===== config.mk =====
export PLATFORM = asap7
export DESIGN_NAME = kamus_lsu
export DESIGN_NICKNAME = d
export VERILOG_FILES = /design/src/rtl/kamus_pkg.sv /design/src/rtl/kamus_lsu_align.sv /design/src/rtl/kamus_lsu.sv
export SDC_FILE = /design/constraint.sdc
export NUM_CORES = 1
export LEC_CHECK = 0
export ABC_AREA = 1
export BUFFER_PORTS_ARGS = -buffer_cell BUFx2_ASAP7_75t_R
export CORE_MARGIN = 0.75
export CORE_UTILIZATION = 55
export CORNER = TC
export CTS_BUF_LIST = BUFx4_ASAP7_75t_R BUFx8_ASAP7_75t_R
export CTS_CLUSTER_SIZE = 28
export DETAILED_ROUTE_END_ITERATION = 12
export GPL_ROUTABILITY_DRIVEN = 0
export PLACE_DENSITY_LB_ADDON = 0.1
export SLEW_MARGIN = 20
export SYNTH_ARGS = -nofsm -noshare
export SYNTH_HDL_FRONTEND = slang
export SYNTH_SLANG_ARGS = --single-unit

===== constraint.sdc =====
# times in ps, capacitances in fF
create_clock -name clk_i -period 460 [get_ports clk_i]
set_input_delay 69 -clock clk_i [delete_from_list [all_inputs] [get_ports clk_i]]
set_output_delay 69 -clock clk_i [all_outputs]
set_load 2 [all_outputs]

===== src/rtl/kamus_pkg.sv =====
// Shared types and decode helpers for the kamus load/store unit.
package kamus_pkg;

  typedef enum logic [3:0] {
    OP_NONE, OP_LB, OP_LH, OP_LW, OP_LD, OP_LBU, OP_LHU, OP_LWU,
    OP_SB, OP_SH, OP_SW, OP_SD
  } lsu_op_e;

  typedef enum logic [2:0] {
    ST_IDLE, ST_REQ, ST_RESP, ST_DRAIN, ST_ERR
  } lsu_state_e;

  function automatic logic [3:0] lsu_size_bytes(input lsu_op_e op);
    case (op)
      OP_LB, OP_LBU, OP_SB: return 4'd1;
      OP_LH, OP_LHU, OP_SH: return 4'd2;
      OP_LW, OP_LWU, OP_SW: return 4'd4;
      OP_LD, OP_SD:         return 4'd8;
      default:              return 4'd0;
    endcase
  endfunction

  function automatic logic lsu_is_store(input lsu_op_e op);
    return op inside {OP_SB, OP_SH, OP_SW, OP_SD};
  endfunction

  function automatic logic lsu_is_unsigned(input lsu_op_e op);
    return op inside {OP_LBU, OP_LHU, OP_LWU};
  endfunction

endpackage


===== src/rtl/kamus_lsu_align.sv =====
// Combinational lane steering: store data/byte enables toward memory and
// load data extraction plus sign/zero extension back toward the core.
module kamus_lsu_align #(
  parameter int XLEN = 32,
  localparam int NB = XLEN / 8,
  localparam int OFF_W = $clog2(XLEN / 8)
) (
  input  logic [XLEN-1:0]  wdata_i,
  input  logic [OFF_W-1:0] w_off_i,
  input  logic [3:0]       w_size_i,
  output logic [XLEN-1:0]  lane_wdata_o,
  output logic [NB-1:0]    be_o,
  input  logic [XLEN-1:0]  rdata_i,
  input  logic [OFF_W-1:0] r_off_i,
  input  logic [3:0]       r_size_i,
  input  logic             r_unsigned_i,
  output logic [XLEN-1:0]  ext_rdata_o
);

  logic [NB-1:0]   be_base;
  logic [XLEN-1:0] shifted;
  logic [XLEN-1:0] mask;
  logic            sign;

  always_comb begin
    case (w_size_i)
      4'd1:    be_base = NB'(1);
      4'd2:    be_base = NB'(3);
      4'd4:    be_base = NB'(15);
      default: be_base = '1;
    endcase
    be_o         = be_base << w_off_i;
    lane_wdata_o = wdata_i << {w_off_i, 3'b000};

    shifted = rdata_i >> {r_off_i, 3'b000};
    case (r_size_i)
      4'd1: begin
        mask = XLEN'(32'hFF);
        sign = shifted[7];
      end
      4'd2: begin
        mask = XLEN'(32'hFFFF);
        sign = shifted[15];
      end
      4'd4: begin
        mask = XLEN'(32'hFFFF_FFFF);
        sign = shifted[31];
      end
      default: begin
        mask = '1;
        sign = 1'b0;
      end
    endcase
    // Sign fill covers every bit above the loaded field.
    ext_rdata_o = (shifted & mask) | ((sign && !r_unsigned_i) ? ~mask : '0);
  end

endmodule


===== src/rtl/kamus_lsu.sv =====
// Load/store unit FSM: one operation in flight, L1D req/gnt/rvalid handshake.
//   IDLE  | waiting for an operation
//   REQ   | request presented to L1D, outputs held until grant
//   RESP  | granted, waiting for rvalid
//   DRAIN | killed after grant, swallowing the outstanding response
//   ERR   | misaligned or illegal op, reports without touching memory
module kamus_lsu
  import kamus_pkg::*;
#(
  parameter int XLEN   = 32,
  parameter int ADDR_W = 32
) (
  input  logic                clk_i,
  input  logic                rst_i,
  input  logic                req_valid_i,
  input  lsu_op_e             op_i,
  input  logic [ADDR_W-1:0]   addr_i,
  input  logic [XLEN-1:0]     wdata_i,
  input  logic [4:0]          rd_addr_i,
  input  logic                kill_i,
  output logic                busy_o,
  output logic                done_valid_o,
  output logic [XLEN-1:0]     rdata_o,
  output logic [4:0]          rd_addr_o,
  output logic                misaligned_o,
  output logic                bus_err_o,
  output logic                dmem_req_o,
  output logic                dmem_we_o,
  output logic [XLEN/8-1:0]   dmem_be_o,
  output logic [ADDR_W-1:0]   dmem_addr_o,
  output logic [XLEN-1:0]     dmem_wdata_o,
  input  logic                dmem_gnt_i,
  input  logic                dmem_rvalid_i,
  input  logic [XLEN-1:0]     dmem_rdata_i,
  input  logic                dmem_err_i
);

  localparam int NB    = XLEN / 8;
  localparam int OFF_W = $clog2(NB);

  lsu_state_e         state_q, state_d;
  lsu_op_e            op_q, op_d;
  logic [OFF_W-1:0]   off_q, off_d;
  logic [4:0]         rd_q, rd_d;
  logic [ADDR_W-1:0]  addr_q, addr_d;
  logic [NB-1:0]      be_q, be_d;
  logic [XLEN-1:0]    wdata_q, wdata_d;
  logic               done_q, done_d;
  logic [XLEN-1:0]    rdata_q, rdata_d;
  logic [4:0]         rd_out_q, rd_out_d;
  logic               mis_q, mis_d;
  logic               berr_q, berr_d;

  logic               accept, illegal, misaligned_in, in_req;
  logic [3:0]         size_in;
  logic [NB-1:0]      lane_be;
  logic [XLEN-1:0]    lane_wdata, ext_rdata;

  assign size_in = lsu_size_bytes(op_i);
  assign accept  = req_valid_i && (op_i != OP_NONE) && !kill_i;
  // Doubleword ops and LWU have no meaning on a 32-bit datapath; report them
  // through the same no-memory-access error path as misalignment.
  assign illegal = (XLEN == 32) && (op_i inside {OP_LD, OP_SD, OP_LWU});
  assign misaligned_in = illegal || ((addr_i[2:0] & (size_in[2:0] - 3'd1)) != 3'b000);

  kamus_lsu_align #(.XLEN(XLEN)) u_align (
    .wdata_i      (wdata_i),
    .w_off_i      (addr_i[OFF_W-1:0]),
    .w_size_i     (size_in),
    .lane_wdata_o (lane_wdata),
    .be_o         (lane_be),
    .rdata_i      (dmem_rdata_i),
    .r_off_i      (off_q),
    .r_size_i     (lsu_size_bytes(op_q)),
    .r_unsigned_i (lsu_is_unsigned(op_q)),
    .ext_rdata_o  (ext_rdata)
  );

  always_comb begin
    state_d  = state_q;
    op_d     = op_q;
    off_d    = off_q;
    rd_d     = rd_q;
    addr_d   = addr_q;
    be_d     = be_q;
    wdata_d  = wdata_q;
    done_d   = 1'b0;
    rdata_d  = '0;
    rd_out_d = '0;
    mis_d    = 1'b0;
    berr_d   = 1'b0;
    case (state_q)
      ST_IDLE: begin
        if (accept) begin
          op_d    = op_i;
          off_d   = addr_i[OFF_W-1:0];
          rd_d    = rd_addr_i;
          addr_d  = {addr_i[ADDR_W-1:OFF_W], {OFF_W{1'b0}}};
          be_d    = lane_be;
          wdata_d = lane_wdata;
          state_d = misaligned_in ? ST_ERR : ST_REQ;
        end
      end
      ST_REQ: begin
        // A grant in the kill cycle still owes us a response.
        if (dmem_gnt_i)  state_d = kill_i ? ST_DRAIN : ST_RESP;
        else if (kill_i) state_d = ST_IDLE;
      end
      ST_RESP: begin
        if (kill_i) begin
          state_d = dmem_rvalid_i ? ST_IDLE : ST_DRAIN;
        end else if (dmem_rvalid_i) begin
          state_d  = ST_IDLE;
          done_d   = 1'b1;
          rd_out_d = rd_q;
          berr_d   = dmem_err_i;
          rdata_d  = (dmem_err_i || lsu_is_store(op_q)) ? '0 : ext_rdata;
        end
      end
      ST_DRAIN: begin
        if (dmem_rvalid_i) state_d = ST_IDLE;
      end
      ST_ERR: begin
        state_d  = ST_IDLE;
        done_d   = !kill_i;
        mis_d    = !kill_i;
        rd_out_d = kill_i ? 5'd0 : rd_q;
      end
      default: state_d = ST_IDLE;
    endcase
  end

  always_ff @(posedge clk_i or posedge rst_i) begin
    if (rst_i) begin
      state_q  <= ST_IDLE;
      op_q     <= OP_NONE;
      off_q    <= '0;
      rd_q     <= '0;
      addr_q   <= '0;
      be_q     <= '0;
      wdata_q  <= '0;
      done_q   <= 1'b0;
      rdata_q  <= '0;
      rd_out_q <= '0;
      mis_q    <= 1'b0;
      berr_q   <= 1'b0;
    end else begin
      state_q  <= state_d;
      op_q     <= op_d;
      off_q    <= off_d;
      rd_q     <= rd_d;
      addr_q   <= addr_d;
      be_q     <= be_d;
      wdata_q  <= wdata_d;
      done_q   <= done_d;
      rdata_q  <= rdata_d;
      rd_out_q <= rd_out_d;
      mis_q    <= mis_d;
      berr_q   <= berr_d;
    end
  end

  assign in_req       = (state_q == ST_REQ);
  assign dmem_req_o   = in_req;
  assign dmem_we_o    = in_req && lsu_is_store(op_q);
  assign dmem_be_o    = in_req ? be_q : '0;
  assign dmem_addr_o  = in_req ? addr_q : '0;
  assign dmem_wdata_o = in_req ? wdata_q : '0;

  assign busy_o       = !kill_i && ((state_q != ST_IDLE) || (req_valid_i && (op_i != OP_NONE)));
  assign done_valid_o = done_q;
  assign rdata_o      = rdata_q;
  assign rd_addr_o    = rd_out_q;
  assign misaligned_o = mis_q;
  assign bus_err_o    = berr_q;

endmodule


# After elaboration in Yosys (flattened, before gate mapping)
# Memory sizes are Yosys's and may differ from the RTL's.
# Index checks and enable logic that the tools add are counted.
[word_totals]
regBits = 120
rom_bits = 128
input_bits = 112
output_inout_bits = 111
elab_cells = 93
mem_count = 2
[memory_table]
columns = ["name", "words", "word_bits", "read_ports", "rd_ports_with_merged_regs", "write_ports", "line", "text"]
rows = [
  ["(name not given)", 16, 4, 1, 0, 0, "kamus_pkg.sv:14", "case (op)"],
  ["(name not given)", 16, 4, 1, 0, 0, "kamus_pkg.sv:14", ""],
]
[classes]
n_addsub = 1
eq_ne = 21
shift = 3
muxes = 31
n_bitwise = 4
n_reduce_logical = 19
[op_table]
columns = ["op", "n"]
rows = [
  ["32-bit 2-to-1 mux", 7],
  ["32-bit case mux with 2 select lines", 1],
  ["32-bit bitwise AND", 1],
  ["32-bit inverter", 1],
  ["32-bit bitwise OR", 1],
  ["32-bit by 5-bit << shifter with 32-bit output", 1],
  ["32-bit by 5-bit >> shifter with 32-bit output", 1],
  ["4-bit by 3-bit equality test with 1-bit output (second input constant)", 6],
  ["4-bit equality test (second input constant)", 5],
  ["3-bit 2-to-1 mux", 6],
  ["5-bit 2-to-1 mux", 3],
  ["3-bit case mux with 4 select lines", 1],
  ["3-bit nonzero test", 4],
  ["5-bit case mux with 2 select lines", 1],
  ["4-bit by 1-bit equality test with 1-bit output (second input constant)", 2],
  ["4-bit by 2-bit equality test with 1-bit output (second input constant)", 2],
  ["4-bit case mux with 2 select lines", 1],
  ["4-bit nonzero test", 2],
  ["1-bit 2-to-1 mux", 7],
  ["3-bit by 2-bit equality test with 1-bit output (second input constant)", 2],
  ["1-bit logical AND", 5],
  ["4-bit 2-to-1 mux", 1],
  ["2-bit AND reduction", 2],
  ["4-bit by 2-bit << shifter with 4-bit output", 1],
  ["12 further kinds", 15],
]

# Logic depth before layout (Yosys ltp)
# Gate-level depths: netlist of the first run.
[logic_depth]
ltp_word = 10
depth_mapped = 9
depth_no_buf = 7

# Hierarchy
# From an unflattened synthesis of the first run, not the netlist that was laid out.
[hier_totals]
cells_unflattened = 822
hier_area_um2 = 110.677
[by_module_without_submodules]
columns = ["module", "n_inst", "cells_per_inst", "area_per_inst_um2", "seq_area_each_um2"]
rows = [
  ["kamus_lsu", 1, 544, 82.960, 45.490],
  ["kamus_lsu_align", 1, 278, 27.717, 0.000],
]

# Least setup slack after synthesis of the first run
# No wires, ideal clock.
[synth_timing]
kind = "register -> output"
start = "register state_q[0]"
end = "output dmem_addr_o[22]"
arrival_time_ps = 239.4
t_required_ps = 391.0
slack_ps = 151.6
path_stages_with_launch = 8
n_path_buf = 3
path_cell_list = "DFFASRHQNx1 -> INVx1 -> AND3x1 -> BUFx2 -> INVx1 -> BUFx2 -> BUFx2 -> NOR2x1"
[synth_via]
elab_chain_cells = 2
[synth_rtl]
columns = ["element", "line", "text"]
rows = [
  ["start: declaration", "kamus_lsu.sv:41", "lsu_state_e state_q, state_d;"],
  ["start signal: assignment", "kamus_lsu.sv:148", "state_q <= state_d;"],
  ["3-bit by 1-bit equality test with 1-bit output", "kamus_lsu.sv:163", "assign in_req = (state_q == ST_REQ);"],
  ["via dmem_req_o", "kamus_lsu.sv:27", "output logic dmem_req_o,"],
  ["32-bit 2-to-1 mux", "kamus_lsu.sv:167", "assign dmem_addr_o = in_req ? addr_q : '0;"],
  ["end: declaration", "kamus_lsu.sv:30", "output logic [ADDR_W-1:0] dmem_addr_o,"],
]
# The timed path passes the listed nets, and every way through them passes these cells.

# Worst setup path after layout of the first run
[layout_timing]
start = "register state_q[0]"
end = "output dmem_addr_o[9]"
[layout_via]
elab_chain_cells = 2
[layout_rtl]
columns = ["element", "line"]
rows = [
  ["3-bit by 1-bit equality test with 1-bit output", "kamus_lsu.sv:163"],
  ["32-bit 2-to-1 mux", "kamus_lsu.sv:167"],
]
# Every way passes these cells.

==> results of run 1 <==
Yosys cell counts:
library cell / instances / area, um^2
NOR2x1: 152 / 13.30
DFFASRHQNx1: 120 / 45.49
AO21x1: 101 / 8.835
INVx1: 89 / 3.893
AOI21x1: 42 / 4.899
OA21x2: 35 / 3.572
BUFx2: 33 / 2.406
OR3x1: 31 / 2.712
NAND2x1: 28 / 2.449
OAI21x1: 21 / 2.449
OAI22x1: 18 / 2.624
AND2x2: 13 / 1.137
BUFx3: 11 / 0.9623
AND3x1: 7 / 0.6124
BUFx6f: 7 / 1.021
INVx2: 6 / 0.3499
BUFx4f: 5 / 0.5832
OA211x2: 5 / 0.5832
OR2x2: 5 / 0.4374
NAND3x1: 3 / 0.4811
NAND2x2: 2 / 0.2916
OR4x1: 2 / 0.2041
AND4x1: 1 / 0.1021
AOI211x1: 1 / 0.1750
NOR2x2: 1 / 0.1458
NOR3x1: 1 / 0.1604
TIEHIx1: 1 / 0.04374
TIELOx1: 1 / 0.04374
XOR2x2: 1 / 0.1604
power by group through the flow:
stage	Clock [mW]	Combinational, mW	Sequential, mW
floorplan	0	0.287	0.353
global placement	0	0.316	0.361
detailed placement	0	0.319	0.361
CTS	0.284	0.320	0.356
global route	0.294	0.338	0.359
finish	0.281	0.321	0.356
final cells by class:
| class | instances | share of cell area |
|---|---|---|
| tap | 98 | 0.02280 |
| clock inverter | 13 | 0.01105 |
| inverter | 95 | 0.03443 |
| sequential | 120 | 0.3629 |
| tie | 122 | 0.04257 |
| timing repair buffer | 234 | 0.1393 |
| multi-input combinational | 470 | 0.3616 |
| clock buffer | 19 | 0.02535 |
cell families (layout without fill, tap and decap cells):
logic type,count (synthesis),after routing,share of synthesized area
compound gates,223,223,0.2311
other cells,2,122,0.0008737
simple gates,246,246,0.2200
xor+xnor,1,1,0.001602
buf+inv,151,361,0.09203
flops,120,120,0.4543
per-layer routing:
metal / track usage / vias up / part of all wire
M1: - / 2894 / -
M2: 0.2530 / 3951 / 0.33
M3: 0.2364 / 538 / 0.49
M4: 0.04105 / 140 / 0.12
M5: 0.04758 / 0 / 0.057
M6: 0 / 0 / 0
M7: 0 / - / 0
per-stage QoR:
step / utilization / setup WS (ps)
floorplan: - / 69.11
global placement: 0.6778 / 106.3
detailed placement: 0.6778 / 102.6
CTS: 0.7035 / 26.39
global route: 0.7047 / 41.62
finish: 0.7047 / 53.40
worst paths after layout:
| path | from | end | cells past startpoint |
|---|---|---|---|
| worst max-delay path | state_q[0] | dmem_addr_o[9] | 6 |
| worst min-delay path | rst_i | addr_q[7] | 2 |
| worst max register to register | state_q[2] | wdata_q[26] | 7 |
| worst min register to register | rd_q[4] | rd_addr_o[4] | 1 |
| max in group asynchronous | rst_i | be_q[0] | 3 |
| min in group clk_i | addr_i[27] | addr_q[27] | 2 |
registers in the layout, indices dropped and copies added, names as in the netlist:
signal,cells
done_valid_o,1
rd_q,5
off_q,2
rdata_o,32
state_q,3
bus_err_o,1
misaligned_o,1
rd_addr_o,5
be_q,4
op_q,4
addr_q,30
wdata_q,32
critical path, delay by kind of cell, from the launching register on:
family,cells,cell delay (ps)
flops,1,68
simple gates,2,66
buf+inv,4,92
what timing repair did:
action | in CTS | in global routing
setup endpoints to repair | 0 | 19
setup buffers | 0 | 2
gates resized for setup | 0 | 2
==> results.cfg, run 1 <==
[run_status]
status = finished clean

[pwr]
leakage_nw = 86.26
seq_power_share = 0.371
clkPwrFrac = 0.294
total_power_mw = 0.9578
ir_drop_v = 0.002308
power.internal_mw = 0.5886
p_sw_mw = 0.3691
pwr-share-comb = 0.335
switching_share = 0.3854
powerDensity_mw_per_mm2 = 7640

[min_path]
min_path_type = in -> async

[route]
drtPass1Iterations = 6
drt-m2-wl_um = 698
vias = 7523
route.m4.wl_um = 247
routedWlPerCell_um = 1.798
viasPerCell = 6.424
wl_um = 2106
drt_drc_violations_left = 0
drt_iter0_markers = 234
ant_nets = 0
dr_wl_m3_um = 1041

[cells_and_area]
design_area_um2 = 125.4
nets = 1172
nFillCells = 1075
final-seq-area_um2 = 45.49
antenna_cells = 0
mostFrequentLayoutCell = BUFx2
fin_cells = 1171
drive_gt1_frac = 0.3131
multi_input_comb_area_um2 = 45.33
syn_to_final_growth_pct = 25.21
final_cell_mix = BUFx2 (220), NOR2x1 (152), DFFASRHQNx1 (120), TIEHIx1 (120), AO21x1 (101)

[worst_setup_path]
slowest_delay_ps = 68
crit_type = reg -> out
cp-end-kind = primary output
cp_slowest_cell = DFFASRHQNx1
r2r_setup_slack_ps = 111
required_ps = 391
crit_chain = INVx1 -> AND3x1 -> INVx4 -> BUFx8 -> NOR2x1 -> BUFx2
critPathMaxFanout = 51
critPathLaunchType = flip-flop
cp.arrival_ps = 338

[die]
start_util = 0.5628
io_pins = 223
die-height_um = 14.99
core_um2 = 177.9
die_area_um2 = 224.8
rows = 49
die_w_um = 14.99

[global_routing]
grt_util_all_layers = 0.1175
grt-ovfl-total = 0
grt_first_pass_wirelength_um = 3407
grt_max_degree = 60
grt_pass1_vias = 7278

[logic_synthesis]
ys_types = 29
yosysSeqAreaShare = 0.4543
postSynthCellCount = 743
syn_area_um2 = 100.1
ys_warn_count = 1
synth_seq_cells = 120
syn_avg_cell_area_um2 = 0.1348

[placed_design]
place_area_um2 = 120.6
dp_hpwl_um = 1599
io_buffers = 220
numPlacedInstances = 1137

[clock_network]
cts_max_path_buffers = 2
cts_tree = done
path_clk_slew_ps = 16
cts_made_buffers = 17
clock-root-buffer = BUFx4
clk_latency_ps = 78
clock_sinks = 120
hold_buffers = 0
cts_max_level = 4

[timing]
worst_pin_slew_ps = 182.8
rsz0062_at_grt = no
post-route-period-util = 0.8839
slew_headroom = 0.4288
finalHoldViolCount = 0
period_needed_ps = 406.6
finalSetupViolations = 0
fin_tns_setup_ps = 0
hold_ws_ps = 8.014
slew_viol_final = 0
finClkSkew_ps = 4.469
clock.fmax_ghz = 2.459

[run]
cap_viol_max_count = 0
(Power assumes the default switching activity.)
==> inputs of run 2 (changes only) <==
--- a/config.mk
+++ b/config.mk
@@ -5,10 +5,9 @@
 export SDC_FILE = /design/constraint.sdc
 export NUM_CORES = 1
 export LEC_CHECK = 0
-export ABC_AREA = 1
-export BUFFER_PORTS_ARGS = -buffer_cell BUFx2_ASAP7_75t_R
+export BUFFER_PORTS_ARGS = -buffer_cell BUFx4_ASAP7_75t_R
 export CORE_MARGIN = 0.75
-export CORE_UTILIZATION = 55
+export CORE_UTILIZATION = 54
 export CORNER = TC
 export CTS_BUF_LIST = BUFx4_ASAP7_75t_R BUFx8_ASAP7_75t_R
 export CTS_CLUSTER_SIZE = 28
==> run 2 against run 1 <==
Effect of this change: clock power shrank 4%; routed wire length shrank 6.0%; largest power group unchanged; cell count shrank 4.2%; critical endpoint is now dmem_addr_o[24]; non-clock buffer count shrank 4; synthesized area shrank 4.7%.
==> results.cfg, run 2 <==
[route]
ant_nets = 0
dr_wl_m3_um = 923
drt_iter0_markers = 202
drt_drc_violations_left = 0
drtPass1Iterations = 4
drt-m2-wl_um = 705
wl_um = 1980
vias = 7299
viasPerCell = 6.505
route.m4.wl_um = 250
routedWlPerCell_um = 1.765

[die]
start_util = 0.5431
rows = 49
die-height_um = 14.79
io_pins = 223
die_area_um2 = 218.9
core_um2 = 175.7
die_w_um = 14.79

[cells_and_area]
nets = 1123
drive_gt1_frac = 0.4102
final-seq-area_um2 = 45.49
multi_input_comb_area_um2 = 42.19
syn_to_final_growth_pct = 33.50
design_area_um2 = 127.4
mostFrequentLayoutCell = BUFx4
antenna_cells = 0
final_cell_mix = BUFx4 (221), DFFASRHQNx1 (120), TIEHIx1 (120)
nFillCells = 923

[timing]
hold_ws_ps = 20.08
slew_headroom = 0.5178
setup_ws_ps = 64.53
finalSetupViolations = 0
finalHoldViolCount = 0
worst_pin_slew_ps = 154.3
period_needed_ps = 395.5
clock.fmax_ghz = 2.529
rsz0062_at_grt = no
slew_viol_final = 0
post-route-period-util = 0.8597
fin_tns_setup_ps = 0
finClkSkew_ps = 4.472

[min_path]
min_path_type = in -> reg

[clock_network]
clock_sinks = 120
clock-root-buffer = BUFx4
cts_tree = done
path_clk_slew_ps = 18
cts_made_buffers = 17
cts_max_level = 4
post-cts-setup-buffers = 0
hold_buffers = 0
cts_max_path_buffers = 2
clk_latency_ps = 76
cts.repair.resized = 0

[global_routing]
grt-ovfl-total = 0
grt_pass1_vias = 6607
grt_util_all_layers = 0.1121
grt_max_degree = 62
grt_first_pass_wirelength_um = 3124

[worst_setup_path]
crit_chain = INVx1 -> OR3x1 -> BUFx6f -> NOR2x1 -> BUFx4
cp.arrival_ps = 326
slowest_delay_ps = 78
worst-path-buf-inv = 3
cp_slowest_cell = DFFASRHQNx1
crit_family = buffers and inverters
cp-end-kind = primary output
crit_type = reg -> out
critPathMaxFanout = 45
critPathLaunchType = flip-flop
required_ps = 391

[placed_design]
dp_hpwl_um = 1502
place_area_um2 = 123.2
io_buffers = 220
dp_worst_setup_slack_ps = 105.1

[pwr]
leakage_nw = 104.6
power.internal_mw = 0.7134
clkPwrFrac = 0.243
powerDensity_mw_per_mm2 = 8712
p_sw_mw = 0.3965
pwr-share-comb = 0.377
ir_drop_v = 0.002819
seq_power_share = 0.381
switching_share = 0.3572
total_power_mw = 1.110

[logic_synthesis]
ys_async_sr_fraction = 1.000
ys_warn_count = 1
synth_top_area_cell = DFFASRHQNx1
yosysSeqAreaShare = 0.4766
synth.area.top_cells = DFFASRHQNx1 (48%), NOR2x1 (6.8%), AO21x1 (6.0%)
synth_seq_cells = 120
ys.flop_type = DFFASRHQNx1
postSynthCellCount = 690
synth_top_area_frac = 0.4766
synth_top_cells_by_count = DFFASRHQNx1 (120), INVx1 (85), NOR2x1 (74)
syn_avg_cell_area_um2 = 0.1383
yosysMostFrequentCell = DFFASRHQNx1
syn_area_um2 = 95.44
ys_types = 34

[run]
cap_viol_max_count = 0

[run_status]
status = finished clean
-- run 2: changes by cell type after synthesis, moves of 11 or more --
cell and change:
OR3x1 -23, OA21x2 +17, NOR2x1 -78, AND2x2 +41
OAI21x1 -13, OR2x2 +11, NAND2x1 +19, AO21x1 -35
OA211x2 +14, AOI21x1 -32, AO221x1 +16, AND3x1 +20
-- run 2: metal layers --
layer / GRT usage / share of wire / up-vias
M4: 0.04244 / 0.13 / 140
M6: 0 / 0 / 0
M5: 0.03807 / 0.051 / 0
M1: - / - / 2787
M2: 0.2623 / 0.36 / 3843
M3: 0.2117 / 0.47 / 529
M7: 0 / 0 / -
-- run 2: logic make-up after synthesis --
family,share of synthesized area
AO/OA/AOI/OAI,0.2252
XOR/XNOR,0.003361
buffers and inverters,0.08035
flip-flops,0.4766
other,0.0009166
AND/OR/NAND/NOR,0.2136
-- run 2: area by class of cell --
class / count / share of cell area
multi-input combinational: 434 / 0.3312
tap: 98 / 0.02243
timing repair buffer: 230 / 0.1849
clock buffer: 17 / 0.02277
clock inverter: 15 / 0.009955
sequential: 120 / 0.3570
tie: 122 / 0.04188
inverter: 86 / 0.02987
-- run 2: power by group through the flow --
stage | logic [mW] | clock network (mW) | registers (mW)
floorplan | 0.334 | 0 | 0.418
global placement | 0.415 | 0 | 0.428
detailed placement | 0.417 | 0 | 0.428
CTS | 0.418 | 0.271 | 0.423
global route | 0.438 | 0.282 | 0.428
finish | 0.418 | 0.269 | 0.423
-- run 2: per-stage QoR --
| step | utilization | instances |
|---|---|---|
| after floorplan | - | 810 |
| after global placement | 0.7013 | 1090 |
| after detailed placement | 0.7013 | 1090 |
| after CTS | 0.7250 | 1122 |
| after global routing | 0.7250 | 1122 |
| final | 0.7250 | 1122 |
-- run 2: worst paths after layout --
| path | from | to | slack (ps) | cells past startpoint |
|---|---|---|---|---|
| hold reg to reg | wdata_q[28] | wdata_q[28] | 58 | 1 |
| min in group asynchronous | rst_i | addr_q[21] | 23 | 2 |
| max in group asynchronous | rst_i | addr_q[24] | 316 | 3 |
| setup reg to reg | state_q[1] | rdata_o[25] | 112 | 6 |
| hold / removal | addr_i[9] | addr_q[9] | 20 | 2 |
| setup / recovery | state_q[1] | dmem_addr_o[24] | 65 | 5 |
==> inputs of run 3 (changes only) <==
--- a/config.mk
+++ b/config.mk
@@ -7,7 +7,7 @@
 export LEC_CHECK = 0
 export BUFFER_PORTS_ARGS = -buffer_cell BUFx4_ASAP7_75t_R
 export CORE_MARGIN = 0.75
-export CORE_UTILIZATION = 54
+export CORE_UTILIZATION = 51
 export CORNER = TC
 export CTS_BUF_LIST = BUFx4_ASAP7_75t_R BUFx8_ASAP7_75t_R
 export CTS_CLUSTER_SIZE = 28
==> constraint.sdc (replaced) <==
# times in ps, capacitances in fF
create_clock -name clk_i -period 460 [get_ports clk_i]
set_input_delay 92 -clock clk_i [delete_from_list [all_inputs] [get_ports clk_i]]
set_output_delay 92 -clock clk_i [all_outputs]
set_load 2 [all_outputs]
==> run 3 against run 2 <==
Effect of this change: flip-flop and latch count unchanged; die area increased by 5.3%; first-iteration DRC count increased by 9.4%; largest cell class unchanged; critical endpoint unchanged.
==> results.cfg, run 3 (synthesis gave the netlist of run 2 again) <==
[run_status]
status = finished clean

[timing]
period_needed_ps = 441.3
worst_pin_slew_ps = 200.8
finClkSkew_ps = 4.458
slew_headroom = 0.3724
finalSetupViolations = 0
setup_ws_ps = 18.70
post-route-period-util = 0.9593
slew_viol_final = 0
finalHoldViolCount = 0
fin_tns_setup_ps = 0
rsz0062_at_grt = no
clock.fmax_ghz = 2.266

[cells_and_area]
mostFrequentLayoutCell = BUFx4
final-seq-area_um2 = 45.49
syn_to_final_growth_pct = 33.55
nets = 1122
final_cell_mix = BUFx4 (221), DFFASRHQNx1 (120), TIEHIx1 (120)
nFillCells = 1047
fin_cells = 1123
fin_util = 0.6911
drive_gt1_frac = 0.4096
multi_input_comb_area_um2 = 42.19
antenna_cells = 0

[die]
die_w_um = 15.18
core_um2 = 184.4
start_util = 0.5175
die-height_um = 15.18
die_area_um2 = 230.4
io_pins = 223
rows = 50

[worst_setup_path]
cp_slowest_cell = DFFASRHQNx1
cp.arrival_ps = 349
critPathLaunchType = flip-flop
cp-end-kind = primary output
worst-path-buf-inv = 3
crit_family = buffers and inverters
crit_chain = INVx1 -> OR3x1 -> BUFx3 -> NOR2x1 -> BUFx4
required_ps = 368
crit_type = reg -> out
slowest_delay_ps = 78
critPathMaxFanout = 35

[run]
cap_viol_max_count = 0

[global_routing]
grt_max_degree = 80
grt_pass1_vias = 6785
grt_util_all_layers = 0.1133
grt-ovfl-total = 0
grt_first_pass_wirelength_um = 3353

[clock_network]
path_clk_slew_ps = 19
cts_tree = done
cts_max_level = 4
hold_buffers = 0
post-cts-setup-buffers = 0
cts.repair.resized = 0
cts_max_path_buffers = 2
clk_latency_ps = 78
clock-root-buffer = BUFx4
cts_made_buffers = 17
clock_sinks = 120

[placed_design]
dp_worst_setup_slack_ps = 80.12
io_buffers = 220
numPlacedInstances = 1091
dp_hpwl_um = 1524

[route]
drt_iter0_markers = 221
ant_nets = 0
drtPass1Iterations = 4
drt_drc_violations_left = 0
viasPerCell = 6.526
wl_um = 2082
routedWlPerCell_um = 1.854
vias = 7329

[pwr]
total_power_mw = 1.122
powerDensity_mw_per_mm2 = 8800
ir_drop_v = 0.003115
leakage_nw = 104.5

[min_path]
min_path_type = in -> reg
## run 3: where the power goes
group	internal [mW]	switching, mW	total, mW
Sequential	0.354	0.0674	0.422
Combinational	0.224	0.197	0.421
Clock	0.143	0.137	0.279
Total	0.720	0.401	1.12
## run 3: stage by stage
| step | hold slack (ps) | area [um^2] |
|---|---|---|
| 2_1_floorplan | 56.64 | 100.7 |
| 3_3_place_gp | 58.40 | 123.2 |
| 3_5_place_dp | 58.66 | 123.2 |
| 4_1_cts | 40.40 | 127.5 |
| 5_1_grt | 37.48 | 127.5 |
| 6_report | 41.96 | 127.5 |
## run 3: cell type report
cell class / count / area share
inverters: 86 / 0.02986
clock buffers: 18 / 0.02414
flip-flops and latches: 120 / 0.3569
repair buffers: 229 / 0.1837
tie cells: 122 / 0.04187
well taps: 100 / 0.02288
clock inverters: 14 / 0.009609
multi-input cells: 434 / 0.3310
## run 3: path summary, 6_finish.rpt
check / end / startpoint / depth (start not counted) / slack, ps
setup / recovery: dmem_addr_o[24] / state_q[1] / 5 / 19
hold reg to reg: rd_addr_o[3] / rd_q[3] / 1 / 57
setup reg to reg: rdata_o[24] / state_q[1] / 6 / 109
min in group asynchronous: done_valid_o / rst_i / 2 / 44
hold / removal: addr_q[31] / addr_i[31] / 2 / 42
max in group asynchronous: state_q[0] / rst_i / 3 / 294
## run 3: layer usage
layer,wire [um],GRT usage
M6,0,0
M2,763,0.2731
M5,112,0.04404
M3,943,0.2041
M4,263,0.04192
M7,0,0
